==> src/rtl/cpu_pkg.sv <==
// Shared constants and the IF/ID payload type for the MIPS pipeline.
package cpu_pkg;

  localparam int unsigned WORD_W       = 32;
  localparam int unsigned IMEM_IDX_MSB = 9;
  localparam int unsigned IMEM_IDX_LSB = 2;

  localparam logic [WORD_W-1:0] RESET_PC_DEFAULT = 32'h0040_0000;
  localparam logic [WORD_W-1:0] NOP_WORD         = 32'h0000_0000;

  typedef struct packed {
    logic [WORD_W-1:0] pc;
    logic [WORD_W-1:0] pc4;
    logic [WORD_W-1:0] instr;
    logic              valid;
  } if_id_t;

endpackage

==> src/rtl/if_id_reg.sv <==
// IF/ID pipeline register: bubble beats hold, hold beats load.
// The same pattern is reused by the later pipeline registers.
module if_id_reg
  import cpu_pkg::*;
#(
  parameter logic [WORD_W-1:0] NOP_INSTR = NOP_WORD
) (
  input  logic   clk,
  input  logic   reset,
  input  logic   i_bubble,
  input  logic   i_hold,
  input  if_id_t i_d,
  output if_id_t o_q
);

  if_id_t r_q;

  // A bubble keeps pc/pc4 of the squashed slot so it stays visible when debugging.
  always_ff @(posedge clk or posedge reset) begin
    if (reset) begin
      r_q <= '{pc: '0, pc4: '0, instr: NOP_INSTR, valid: 1'b0};
    end else if (i_bubble) begin
      r_q <= '{pc: i_d.pc, pc4: i_d.pc4, instr: NOP_INSTR, valid: 1'b0};
    end else if (!i_hold) begin
      r_q <= i_d;
    end
  end

  assign o_q = r_q;

endmodule

==> src/rtl/if_fetch_stage.sv <==
// Instruction-fetch stage: PC register, next-PC mux and IF/ID register.
// Optional IF_FETCH_PERF_EN adds saturating fetch/bubble counters.
module if_fetch_stage
  import cpu_pkg::*;
#(
  parameter logic [WORD_W-1:0] RESET_PC  = RESET_PC_DEFAULT,
  parameter logic [WORD_W-1:0] NOP_INSTR = NOP_WORD
) (
  input  logic        clk,
  input  logic        reset,
  input  logic        stall_i,
  input  logic        flush_i,
  input  logic        redirect_valid_i,
  input  logic [31:0] redirect_pc_i,
  output logic [31:0] imem_addr_o,
  input  logic [31:0] imem_instr_i,
`ifdef IF_FETCH_PERF_EN
  output logic [31:0] perf_fetch_cnt_o,
  output logic [31:0] perf_bubble_cnt_o,
`endif
  output logic [31:0] if_id_pc_o,
  output logic [31:0] if_id_pc4_o,
  output logic [31:0] if_id_instr_o,
  output logic        if_id_valid_o
);

  logic [WORD_W-1:0] r_pc;
  logic [WORD_W-1:0] w_pc4;
  logic [WORD_W-1:0] w_redirect_pc;
  logic              w_bubble;
  if_id_t            w_if_id_d;
  if_id_t            w_if_id_q;

  assign w_pc4         = r_pc + WORD_W'(4);
  assign w_redirect_pc = redirect_pc_i & ~WORD_W'(3);
  assign w_bubble      = redirect_valid_i | flush_i;

  // Redirect overrides stall; sequential fetch wraps modulo 2^32.
  always_ff @(posedge clk or posedge reset) begin
    if (reset) begin
      r_pc <= RESET_PC;
    end else if (redirect_valid_i) begin
      r_pc <= w_redirect_pc;
    end else if (!stall_i) begin
      r_pc <= w_pc4;
    end
  end

  assign imem_addr_o = r_pc;
  assign w_if_id_d   = '{pc: r_pc, pc4: w_pc4, instr: imem_instr_i, valid: 1'b1};

  if_id_reg #(
    .NOP_INSTR(NOP_INSTR)
  ) u_if_id (
    .clk     (clk),
    .reset   (reset),
    .i_bubble(w_bubble),
    .i_hold  (stall_i),
    .i_d     (w_if_id_d),
    .o_q     (w_if_id_q)
  );

  assign if_id_pc_o    = w_if_id_q.pc;
  assign if_id_pc4_o   = w_if_id_q.pc4;
  assign if_id_instr_o = w_if_id_q.instr;
  assign if_id_valid_o = w_if_id_q.valid;

`ifdef IF_FETCH_PERF_EN
  logic [31:0] r_fetch_cnt;
  logic [31:0] r_bubble_cnt;

  // Stall cycles load nothing new, so they count toward neither counter.
  always_ff @(posedge clk or posedge reset) begin
    if (reset) begin
      r_fetch_cnt  <= '0;
      r_bubble_cnt <= '0;
    end else begin
      if (!w_bubble && !stall_i && (r_fetch_cnt != '1)) begin
        r_fetch_cnt <= r_fetch_cnt + 32'd1;
      end
      if (w_bubble && (r_bubble_cnt != '1)) begin
        r_bubble_cnt <= r_bubble_cnt + 32'd1;
      end
    end
  end

  assign perf_fetch_cnt_o  = r_fetch_cnt;
  assign perf_bubble_cnt_o = r_bubble_cnt;
`endif

endmodule

==> config.mk <==
export PLATFORM = asap7
export DESIGN_NAME = if_fetch_stage
export DESIGN_NICKNAME = d
export VERILOG_FILES = /design/src/rtl/cpu_pkg.sv /design/src/rtl/if_id_reg.sv /design/src/rtl/if_fetch_stage.sv
export SDC_FILE = /design/constraint.sdc
export NUM_CORES = 1
export LEC_CHECK = 0
export BUFFER_PORTS_ARGS = -buffer_cell BUFx3_ASAP7_75t_R
export CORE_MARGIN = 1
export CORE_UTILIZATION = 50
export CORNER = TC
export CTS_CLUSTER_DIAMETER = 10
export DETAILED_ROUTE_END_ITERATION = 6
export PLACE_DENSITY = 0.81
export SLEW_MARGIN = 20
export SYNTH_ARGS = -nofsm -noshare
export SYNTH_HDL_FRONTEND = slang
export SYNTH_SLANG_ARGS = --single-unit
==> constraint.sdc <==
# times in ps, capacitances in fF
create_clock -name clk -period 1190 [get_ports clk]
set_clock_uncertainty 20 [all_clocks]
set_input_delay 0 -clock clk [delete_from_list [all_inputs] [get_ports clk]]
set_output_delay 0 -clock clk [all_outputs]
set_load 5 [all_outputs]
==> results.toml, run 1 <==
[min_path]
worstHoldStart = "redirect_valid_i"
hp-class = "in -> reg"

[worst_setup_path]
worstPathCellList = "OR5x1 -> OR4x1 -> OR4x1 -> AND2x2 -> AO22x1 -> BUFx2 -> BUFx2 -> BUFx2"
cp.arrival_ps = 494
cp-startpoint = "imem_addr_o[2]"
slowest_delay_ps = 85
critPathRequiredTime_ps = 1246
crit_top_cell = "BUFx2"
crit_fanout = 11
cp-start-kind = "flop"
r2r-start = "imem_addr_o[2]"
critPathSlowestCell = "DFFASRHQNx1"
worstSetupEndpointType = "flop"
crit_type = "reg -> reg"

[run_status]
violations = "negative hold slack"
status = "complete, but fails checks"

[timing]
layout_worst_path_cycle_share_pct = 36.84
slew_headroom_pct = 27.62
setup_viol = 0
fin_crit_ps = 438.4
hold_viol_final = 1
rsz0062_at_grt = "false"
timing.hold.ws_ps = -0.2040
worst-slew-pin-transition_ps = 231.6
slew_viol_final = 0
tns_ps = 0
max_freq_mhz = 2281

[global_route]
grt_pass1_vias = 7626
grt_start_max_net_pins = 72
grt_pass1_wl_um = 3903
grt_remaining_overflow = 0
track_usage_pct = 12.43

[synth]
synth_ff_type = "DFFASRHQNx1"
ys_seq_area_share_pct = 50.02
async_flop_share_pct = 100.0
yosys_warnings = 1
synth_cell_types = 28
synth_seq_cells = 123
syn_area_per_cell_um2 = 0.1412
netlist_instances = 660
syn_area_um2 = 93.21

[final_layout]
final_cell_mix = "359 x BUFx2, 192 x BUFx3, 124 x INVx1"
fin_nets = 1348
area_delta_synth_final_pct = 54.81
layout_commonest_cell = "BUFx2"
drive_above_1_share_pct = 54.10
antenna_cells = 0

[clock_network]
cts_tree = "done"
clkLatencyLatePin_ps = 84
cts_buffers = 17
clk_pin_slew_ps = 16
cts.sinks = 123
clockRootBuffer = "BUFx4"
clk_path_buf_depth = 2
cts_max_level = 4

[floorplanning]
num_rows = 50
io_pins = 198
start_util_pct = 50.74
core-area_um2 = 183.7
dieArea_um2 = 245.0
die_w_um = 15.65
die_h_um = 15.65

[power_and_ir_drop]
cellLeakagePower_nw = 108.5
max-vdd-ir-drop_v = 0.001379
power.density_mw_per_mm2 = 2432

[routing]
viasPerCell = 6.444
dr_total_vias = 8970
ant_nets = 0
drt-total-wl_um = 2963
dr.pass1.iters = 4
post-route-drc-count = 0
dr.first_iter.drc_count = 234
routedWlPerCell_um = 2.129

[place]
io_buffers = 189
dp_hpwl_um = 1469
place.gp.congestion = 0.5379

[flow_run]
maxCapViolCount = 0
-- final cells by class --
class	instances	area [µm²]
Sequential cell	123	46.63
Multi-Input combinational cell	330	35.06
Clock buffer	18	3.572
Clock inverter	14	1.779
Tap cell	100	2.916
Fill cell	737	39.41
Timing Repair Buffer	552	43.14
Inverter	126	5.555
Tie cell	129	5.642
-- timing repair --
action | 4_1_cts | 5_1_grt
hold endpoints to repair | 134 | 184
setup buffers | 0 | 0
hold buffers | 209 | 151
-- sequential cells by signal (all words and copies together), names as in the netlist --
| name | flops |
|---|---|
| imem_addr_o | 30 |
| u_if_id.o_q | 93 |
-- report_power, final --
group	internal (W)	switching, W	leakage, nW
registers	0.000104	0.00000761	20.6
logic	0.0000526	0.0000573	80.9
clock network	0.0000688	0.0000602	7.00
-- cell usage after synthesis (all sizes together) (9+ instances only) --
| cell type | number | share of area [%] |
|---|---|---|
| AO22 | 36 | 5.1 |
| AND2 | 39 | 3.7 |
| XNOR2 | 25 | 4.4 |
| NAND2 | 9 | 0.84 |
| AO21 | 53 | 5.0 |
| OR2 | 11 | 1.0 |
| AND3 | 15 | 1.4 |
| OAI21 | 18 | 2.3 |
| DFFASRHQN | 123 | 50 |
| OR3 | 48 | 4.5 |
| BUF | 79 | 6.4 |
| INV | 126 | 5.9 |
| OR4 | 21 | 2.3 |
| OA21 | 33 | 3.6 |
-- path summary, 6_finish.rpt --
kind | endpoint | slack, ps | depth (start not counted)
setup / recovery | imem_addr_o[16] | 752 | 8
hold / removal | imem_addr_o[25] | -0.2 | 4
setup reg to reg | imem_addr_o[16] | 752 | 8
hold reg to reg | u_if_id.o_q[67] | 39 | 1
max in group asynchronous | imem_addr_o[22] | 1029 | 8
min in group asynchronous | u_if_id.o_q[10] | 19 | 8
-- through the flow --
stage                     std cells  setup WS [ps]  utilization (%)  power (W)  area [µm²]
after global routing           1392          740.2            78.55  0.0003602       144.3
after global placement         1000          735.8            61.29  0.0001987       112.6
after floorplan                 787          701.7                -  0.0001764       98.76
after detailed placement       1000          731.5            61.29  0.0001994       112.6
final                          1392          751.6            78.55  0.0003510       144.3
after CTS                      1241          773.9            72.55  0.0003384       133.3
-- cells by family after synthesis --
group                  after synthesis  synth area share (%)
buffers and inverters              205                 12.26
AO/OA/AOI/OAI                      153                 18.35
XOR/XNOR                            27                 4.755
AND/OR/NAND/NOR                    150                 14.52
other                                2               0.09385
flip-flops                         123                 50.02
-- worst max-delay path: cells and delay by family (launching register included) --
family,cells,cell delay [ps]
AO/OA/AOI/OAI,1,25
buffers and inverters,3,54
flip-flops,1,85
AND/OR/NAND/NOR,4,241
-- routing by layer --
layer | track usage [%] | vias to the layer above | wire length [µm]
M5 | 3.130 | 0 | 131
M7 | 0 | - | 0
M6 | 0 | 0 | 0
M1 | - | 3195 | -
M3 | 24.81 | 897 | 1500
M4 | 4.621 | 132 | 419
M2 | 28.43 | 4746 | 911
No activity file was read; power rests on OpenSTA's default activity.
==> run 2: changes to the inputs <==
--- a/config.mk
+++ b/config.mk
@@ -5,13 +5,14 @@
 export SDC_FILE = /design/constraint.sdc
 export NUM_CORES = 1
 export LEC_CHECK = 0
+export ABC_AREA = 1
 export BUFFER_PORTS_ARGS = -buffer_cell BUFx3_ASAP7_75t_R
 export CORE_MARGIN = 1
-export CORE_UTILIZATION = 50
+export CORE_UTILIZATION = 49
 export CORNER = TC
 export CTS_CLUSTER_DIAMETER = 10
 export DETAILED_ROUTE_END_ITERATION = 6
-export PLACE_DENSITY = 0.81
+export PLACE_DENSITY = 0.82
 export SLEW_MARGIN = 20
 export SYNTH_ARGS = -nofsm -noshare
 export SYNTH_HDL_FRONTEND = slang
==> constraint.sdc (replaced) <==
# times in ps, capacitances in fF
create_clock -name clk -period 370 [get_ports clk]
set_clock_uncertainty 20 [all_clocks]
set_input_delay 0 -clock clk [delete_from_list [all_inputs] [get_ports clk]]
set_output_delay 0 -clock clk [all_outputs]
set_load 5 [all_outputs]
==> results.toml, run 2 <==
[min_path]
hp-class = "in -> reg"

[synth]
yosys_warnings = 1
synthXorXnorAreaFrac_pct = 3.147
synth_top_area_share_pct = 48.15
synth_fa_ha_area_share_pct = 0
synth.most_common_cell = "INVx1"
netlist_instances = 690
synth_area_leaders = "DFFASRHQNx1 48%, INVx1 5.6%, AND3x1 4.8%"
syn_area_per_cell_um2 = 0.1403
synth_common_cells = "125 x INVx1, 123 x DFFASRHQNx1, 62 x BUFx2"
synth_seq_cells = 123
synth_compound_area_share_pct = 19.17
synth_comb_area_leader = "compound AO/OA/AOI/OAI gates"
synth_cell_types = 27
ys_seq_area_share_pct = 48.15
async_flop_share_pct = 100.0
syn_area_um2 = 96.84
yosys.area_share.simple_pct = 17.42
synth_top_area_cell = "DFFASRHQNx1"
synth_ff_type = "DFFASRHQNx1"

[final_layout]
largest_reg_flops = 93
instances_no_fill = 1438
fillerInstances = 799
layout_commonest_cell = "BUFx2"
final_cell_mix = "362 x BUFx2, 196 x BUFx3, 123 x INVx1, 123 x DFFASRHQNx1, 123 x TIEHIx1"
utilization_pct = 77.47
drive_above_1_share_pct = 47.90
fin_nets = 1392
area_delta_synth_final_pct = 54.07
antenna_cells = 0

[worst_setup_path]
cp.arrival_ps = 381
cp_top_family = "simple AND/OR/NAND/NOR gates"
crit_top_cell = "BUFx2"
critPathBufInv = 3
worstSetupEndpointType = "flop"
slowest_delay_ps = 75
reg2reg_slack_ps = 46
worstPathCellList = "NOR2x2 -> NAND2x2 -> NOR2x2 -> NAND2x1 -> NOR3x1 -> OAI21x1 -> NAND2x1 -> BUFx2 -> BUFx2 -> BUFx2"
crit_type = "reg -> reg"
cp-start-kind = "flop"
critPathRequiredTime_ps = 426
critPathSlowestCell = "DFFASRHQNx1"
crit_fanout = 5

[timing]
rsz0062_at_grt = "false"
tns_ps = 0
worst_slack_ps = 45.51
hold_viol_final = 0
layout_worst_path_cycle_share_pct = 87.70
worst-slew-pin-transition_ps = 229.3
fin_crit_ps = 324.5
max_freq_mhz = 3082
slew_viol_final = 0
setup_viol = 0
slew_headroom_pct = 28.35

[run_status]
status = "completed"

[place]
dpl.cell_count = 1041
dp_hpwl_um = 1538
io_buffers = 189
place.gp.congestion = 0.5619
post-place-ws_ps = 83.67

[clock_network]
cts_max_level = 4
cts_buffers = 17
cts_tree = "done"
clk_path_buf_depth = 2
clockRootBuffer = "BUFx4"
clk_pin_slew_ps = 16
cts.sinks = 123
cts.repair.resized = 0
clkLatencyLatePin_ps = 84
postCtsSetupBuffers = 0

[routing]
drt-total-wl_um = 2997
dr.first_iter.drc_count = 271
viasPerCell = 6.533
post-route-drc-count = 0
dr.pass1.iters = 4
dr_total_vias = 9395
routedWlPerCell_um = 2.084
ant_nets = 0

[floorplanning]
start_util_pct = 50.28
core-area_um2 = 192.6
die_w_um = 16.06
io_pins = 198
die_h_um = 16.06
num_rows = 51
dieArea_um2 = 257.9

[flow_run]
maxCapViolCount = 0

[global_route]
track_usage_pct = 11.91
grt_pass1_wl_um = 4000
grt_pass1_vias = 7759
grt_remaining_overflow = 0
grt_start_max_net_pins = 113

[power_and_ir_drop]
power.density_mw_per_mm2 = 7843
cellLeakagePower_nw = 110.5
max-vdd-ir-drop_v = 0.003114
## run 2: cell count changes after synthesis, moves of 27 or more
| cell | delta |
|---|---|
| OR3x1 | -47 |
| NOR2x1 | +45 |
| AND3x1 | +38 |
| AO22x1 | -35 |
| NAND2x1 | +35 |
| OA21x2 | -33 |
| AO32x1 | +32 |
| AND2x2 | -27 |
## run 2: report_power, final
group / leakage, nW / total, W / internal (W) / switching (W)
Sequential: 20.4 / 0.000365 / 0.000339 / 0.0000262
Combinational: 83.0 / 0.000388 / 0.000168 / 0.000219
Clock: 7.04 / 0.000417 / 0.000222 / 0.000196
Total: 110 / 0.00117 / 0.000729 / 0.000441
## run 2: layout make-up
type	instances	area, µm²	share of cell area [%]
Multi-Input combinational cell	359	38.48	25.79
Sequential cell	123	46.63	31.25
Clock inverter	14	1.589	1.065
Inverter	131	5.905	3.958
Tap cell	102	2.974	1.994
Timing Repair Buffer	562	44.41	29.77
Tie cell	129	5.642	3.782
Clock buffer	18	3.572	2.394
## run 2: what timing repair did
action	in CTS	in global routing
hold buffers	218	144
endpoints found under the setup margin	0	0
hold endpoints to repair	231	108
## run 2: final timing paths
check	start	to	cells after the start
setup / recovery	imem_addr_o[2]	imem_addr_o[30]	10
hold / removal	redirect_pc_i[15]	imem_addr_o[15]	8
setup reg to reg	imem_addr_o[2]	imem_addr_o[30]	10
hold reg to reg	u_if_id.o_q[67]	u_if_id.o_q[67]	1
max in group asynchronous	reset	imem_addr_o[22]	10
min in group asynchronous	reset	u_if_id.o_q[0]	8
## run 2: through the flow
stage          cell area [µm²]  hold slack (ps)  power [W]
5_1_grt                  149.2          -0.7803   0.001199
2_1_floorplan            102.4           -14.18  0.0005946
3_5_place_dp             116.9            1.735  0.0006760
4_1_cts                  138.0           -65.75   0.001130
6_report                 149.2           0.3427   0.001170
3_3_place_gp             116.9            1.453  0.0006746
## run 2: routing by layer
| layer | part of all wire [%] | track usage, % | wire [µm] |
|---|---|---|---|
| M4 | 13 | 3.690 | 389 |
| M2 | 31 | 27.54 | 927 |
| M3 | 51 | 23.99 | 1531 |
| M5 | 4.9 | 3.220 | 148 |
| M7 | 0 | 0 | 0 |
| M6 | 0.033 | 0 | 1 |
## run 2: cells by family (layout without fill, tap and decap cells)
logic type      count (synthesis)  after routing
buf+inv                       206            725
simple gates                  178            178
compound gates                162            162
flops                         123            123
xor+xnor                       19             19
other cells                     2            129
## run 2: tightest hold or removal path, delay by kind of cell
| kind | cells | cell delay (ps) |
|---|---|---|
| buffers and inverters | 6 | 101 |
| AO/OA/AOI/OAI | 2 | 16 |
==> run 3: changes to the inputs <==
--- a/config.mk
+++ b/config.mk
@@ -12,6 +12,7 @@
 export CORNER = TC
 export CTS_CLUSTER_DIAMETER = 10
 export DETAILED_ROUTE_END_ITERATION = 6
+export GPL_TIMING_DRIVEN = 0
 export PLACE_DENSITY = 0.82
 export SLEW_MARGIN = 20
 export SYNTH_ARGS = -nofsm -noshare
==> constraint.sdc (replaced) <==
# times in ps, capacitances in fF
create_clock -name clk -period 370 [get_ports clk]
set_clock_uncertainty 20 [all_clocks]
set_input_delay 18.5 -clock clk [delete_from_list [all_inputs] [get_ports clk]]
set_output_delay 18.5 -clock clk [all_outputs]
set_load 5 [all_outputs]
==> results.toml, run 3 (synthesis gave the netlist of run 2 again) <==
[run_status]
status = "completed"

[floorplanning]
num_rows = 51
io_pins = 198
die_h_um = 16.06
dieArea_um2 = 257.9
start_util_pct = 50.28
die_w_um = 16.06
core-area_um2 = 192.6

[power_and_ir_drop]
cellLeakagePower_nw = 112.0
switching_share_pct = 37.77
max-vdd-ir-drop_v = 0.003354
power.density_mw_per_mm2 = 7896
p_clk_share_pct = 35.6
p_switching_w = 0.0004450
seq_power_share_pct = 30.9
comb_power_share_pct = 33.5
power_w = 0.001178
p_int_w = 0.0007329

[timing]
timing.hold.ws_ps = 1.686
max_freq_mhz = 3237
tns_ps = 0
worst-slew-pin-transition_ps = 137.1
slew_headroom_pct = 57.16
fin_crit_ps = 308.9
slew_viol_final = 0
rsz0062_at_grt = "false"
setup_viol = 0
layout_worst_path_cycle_share_pct = 83.50
hold_viol_final = 0

[place]
dpl_cell_area_um2 = 122.7
io_buffers = 188
dp_hpwl_um = 1784
place.gp.congestion = 0.5733

[clock_network]
postCtsSetupBuffers = 0
cts_buffers = 17
cts_max_level = 4
cts_tree = "done"
cts.sinks = 123
clk_pin_slew_ps = 18
clk_path_buf_depth = 2
clkLatencyLatePin_ps = 85
clockRootBuffer = "BUFx4"
cts.repair.resized = 0
hold_buffers = 229

[routing]
routedWlPerCell_um = 2.140
drt-total-wl_um = 3066
wl_m4_um = 404
dr.pass1.iters = 4
dr_total_vias = 9324
dr.first_iter.drc_count = 223
wl_m2_um = 952
post-route-drc-count = 0
dr_wl_m3_um = 1571
ant_nets = 0
viasPerCell = 6.507

[final_layout]
drive_above_1_share_pct = 47.63
stdcell_area_um2 = 149.2
regArea_um2 = 46.63
fin_nets = 1387
fillerInstances = 826
largest_reg_flops = 93
multi_input_area_um2 = 38.48
layout_commonest_cell = "BUFx2"
area_delta_synth_final_pct = 54.05
antenna_cells = 0
utilization_pct = 77.46
final_cell_mix = "354 x BUFx2, 197 x BUFx3, 124 x INVx1"

[worst_setup_path]
worstPathCellList = "NOR2x2 -> NAND2x2 -> NOR2x2 -> NAND2x1 -> XOR2x2 -> OAI21x1 -> BUFx2"
cp-start-kind = "flop"
cp.arrival_ps = 353
critPathSlowestCell = "DFFASRHQNx1"
crit_top_cell = "NOR2x2"
crit_type = "reg -> reg"
critPathRequiredTime_ps = 414
worstSetupEndpointType = "flop"
slowest_delay_ps = 76
crit_fanout = 9

[global_route]
grt_pass1_vias = 8246
grt_remaining_overflow = 0
track_usage_pct = 12.76
grt_pass1_wl_um = 4234
grt_start_max_net_pins = 49

[flow_run]
maxCapViolCount = 0

[min_path]
hp-class = "in -> reg"
## run 3: cell types whose count changed in the layout (fill, tap and decap cells not counted), sizes merged
| cell | change |
|---|---|
| BUF | -5 |
## run 3: final cells by class
type / instances / share of cell area, %
multi-input combinational: 359 / 25.79
sequential: 123 / 31.25
tie: 129 / 3.782
clock buffer: 18 / 2.394
buffer: 75 / 3.890
tap: 102 / 1.994
timing repair buffer: 482 / 25.88
inverter: 131 / 3.948
clock inverter: 14 / 1.065
## run 3: final timing paths
path	startpoint	end	slack, ps	depth (start not counted)
worst max-delay path	imem_addr_o[3]	imem_addr_o[11]	61	7
worst min register to register	u_if_id.o_q[67]	u_if_id.o_q[67]	39	1
worst min-delay path	redirect_pc_i[25]	imem_addr_o[25]	2	7
min in group asynchronous	reset	u_if_id.o_q[32]	13	7
max in group asynchronous	reset	u_if_id.o_q[36]	246	7
worst max register to register	imem_addr_o[3]	imem_addr_o[11]	61	7
## run 3: power groups by stage
stage               Sequential, W  Clock, W  Combinational [W]
finish                   0.000364  0.000419           0.000395
global route             0.000366  0.000432           0.000408
CTS                      0.000363  0.000416           0.000375
detailed placement       0.000370         0           0.000328
global placement         0.000370         0           0.000323
floorplan                0.000367         0           0.000228
## run 3: per-layer routing
layer / GRT usage [%] / part of all wire (%) / up-vias
M7: 0 / 0 / -
M6: 0 / 0 / 0
M5: 3.267 / 4.5 / 0
M4: 3.750 / 13 / 155
M3: 26.65 / 51 / 952
M2: 28.71 / 31 / 4891
M1: - / - / 3326
## run 3: through the flow
| step | worst slack (ps) | cells |
|---|---|---|
| after detailed placement | 80.18 | 1109 |
| final | 61.06 | 1433 |
| after global placement | 14.43 | 1107 |
| after CTS | 64.61 | 1370 |
| after global routing | 54.22 | 1433 |
| after floorplan | 96.45 | 817 |
## run 3: worst max-delay path, delay by kind of cell, from the launching register on
| family | cells | cell delay, ps |
|---|---|---|
| and+or+nand+nor | 4 | 119 |
| DFF | 1 | 76 |
| xor gates and xnor gates | 1 | 37 |
| buffers and inverters | 1 | 20 |
| AOI/OAI and AO/OA | 1 | 13 |
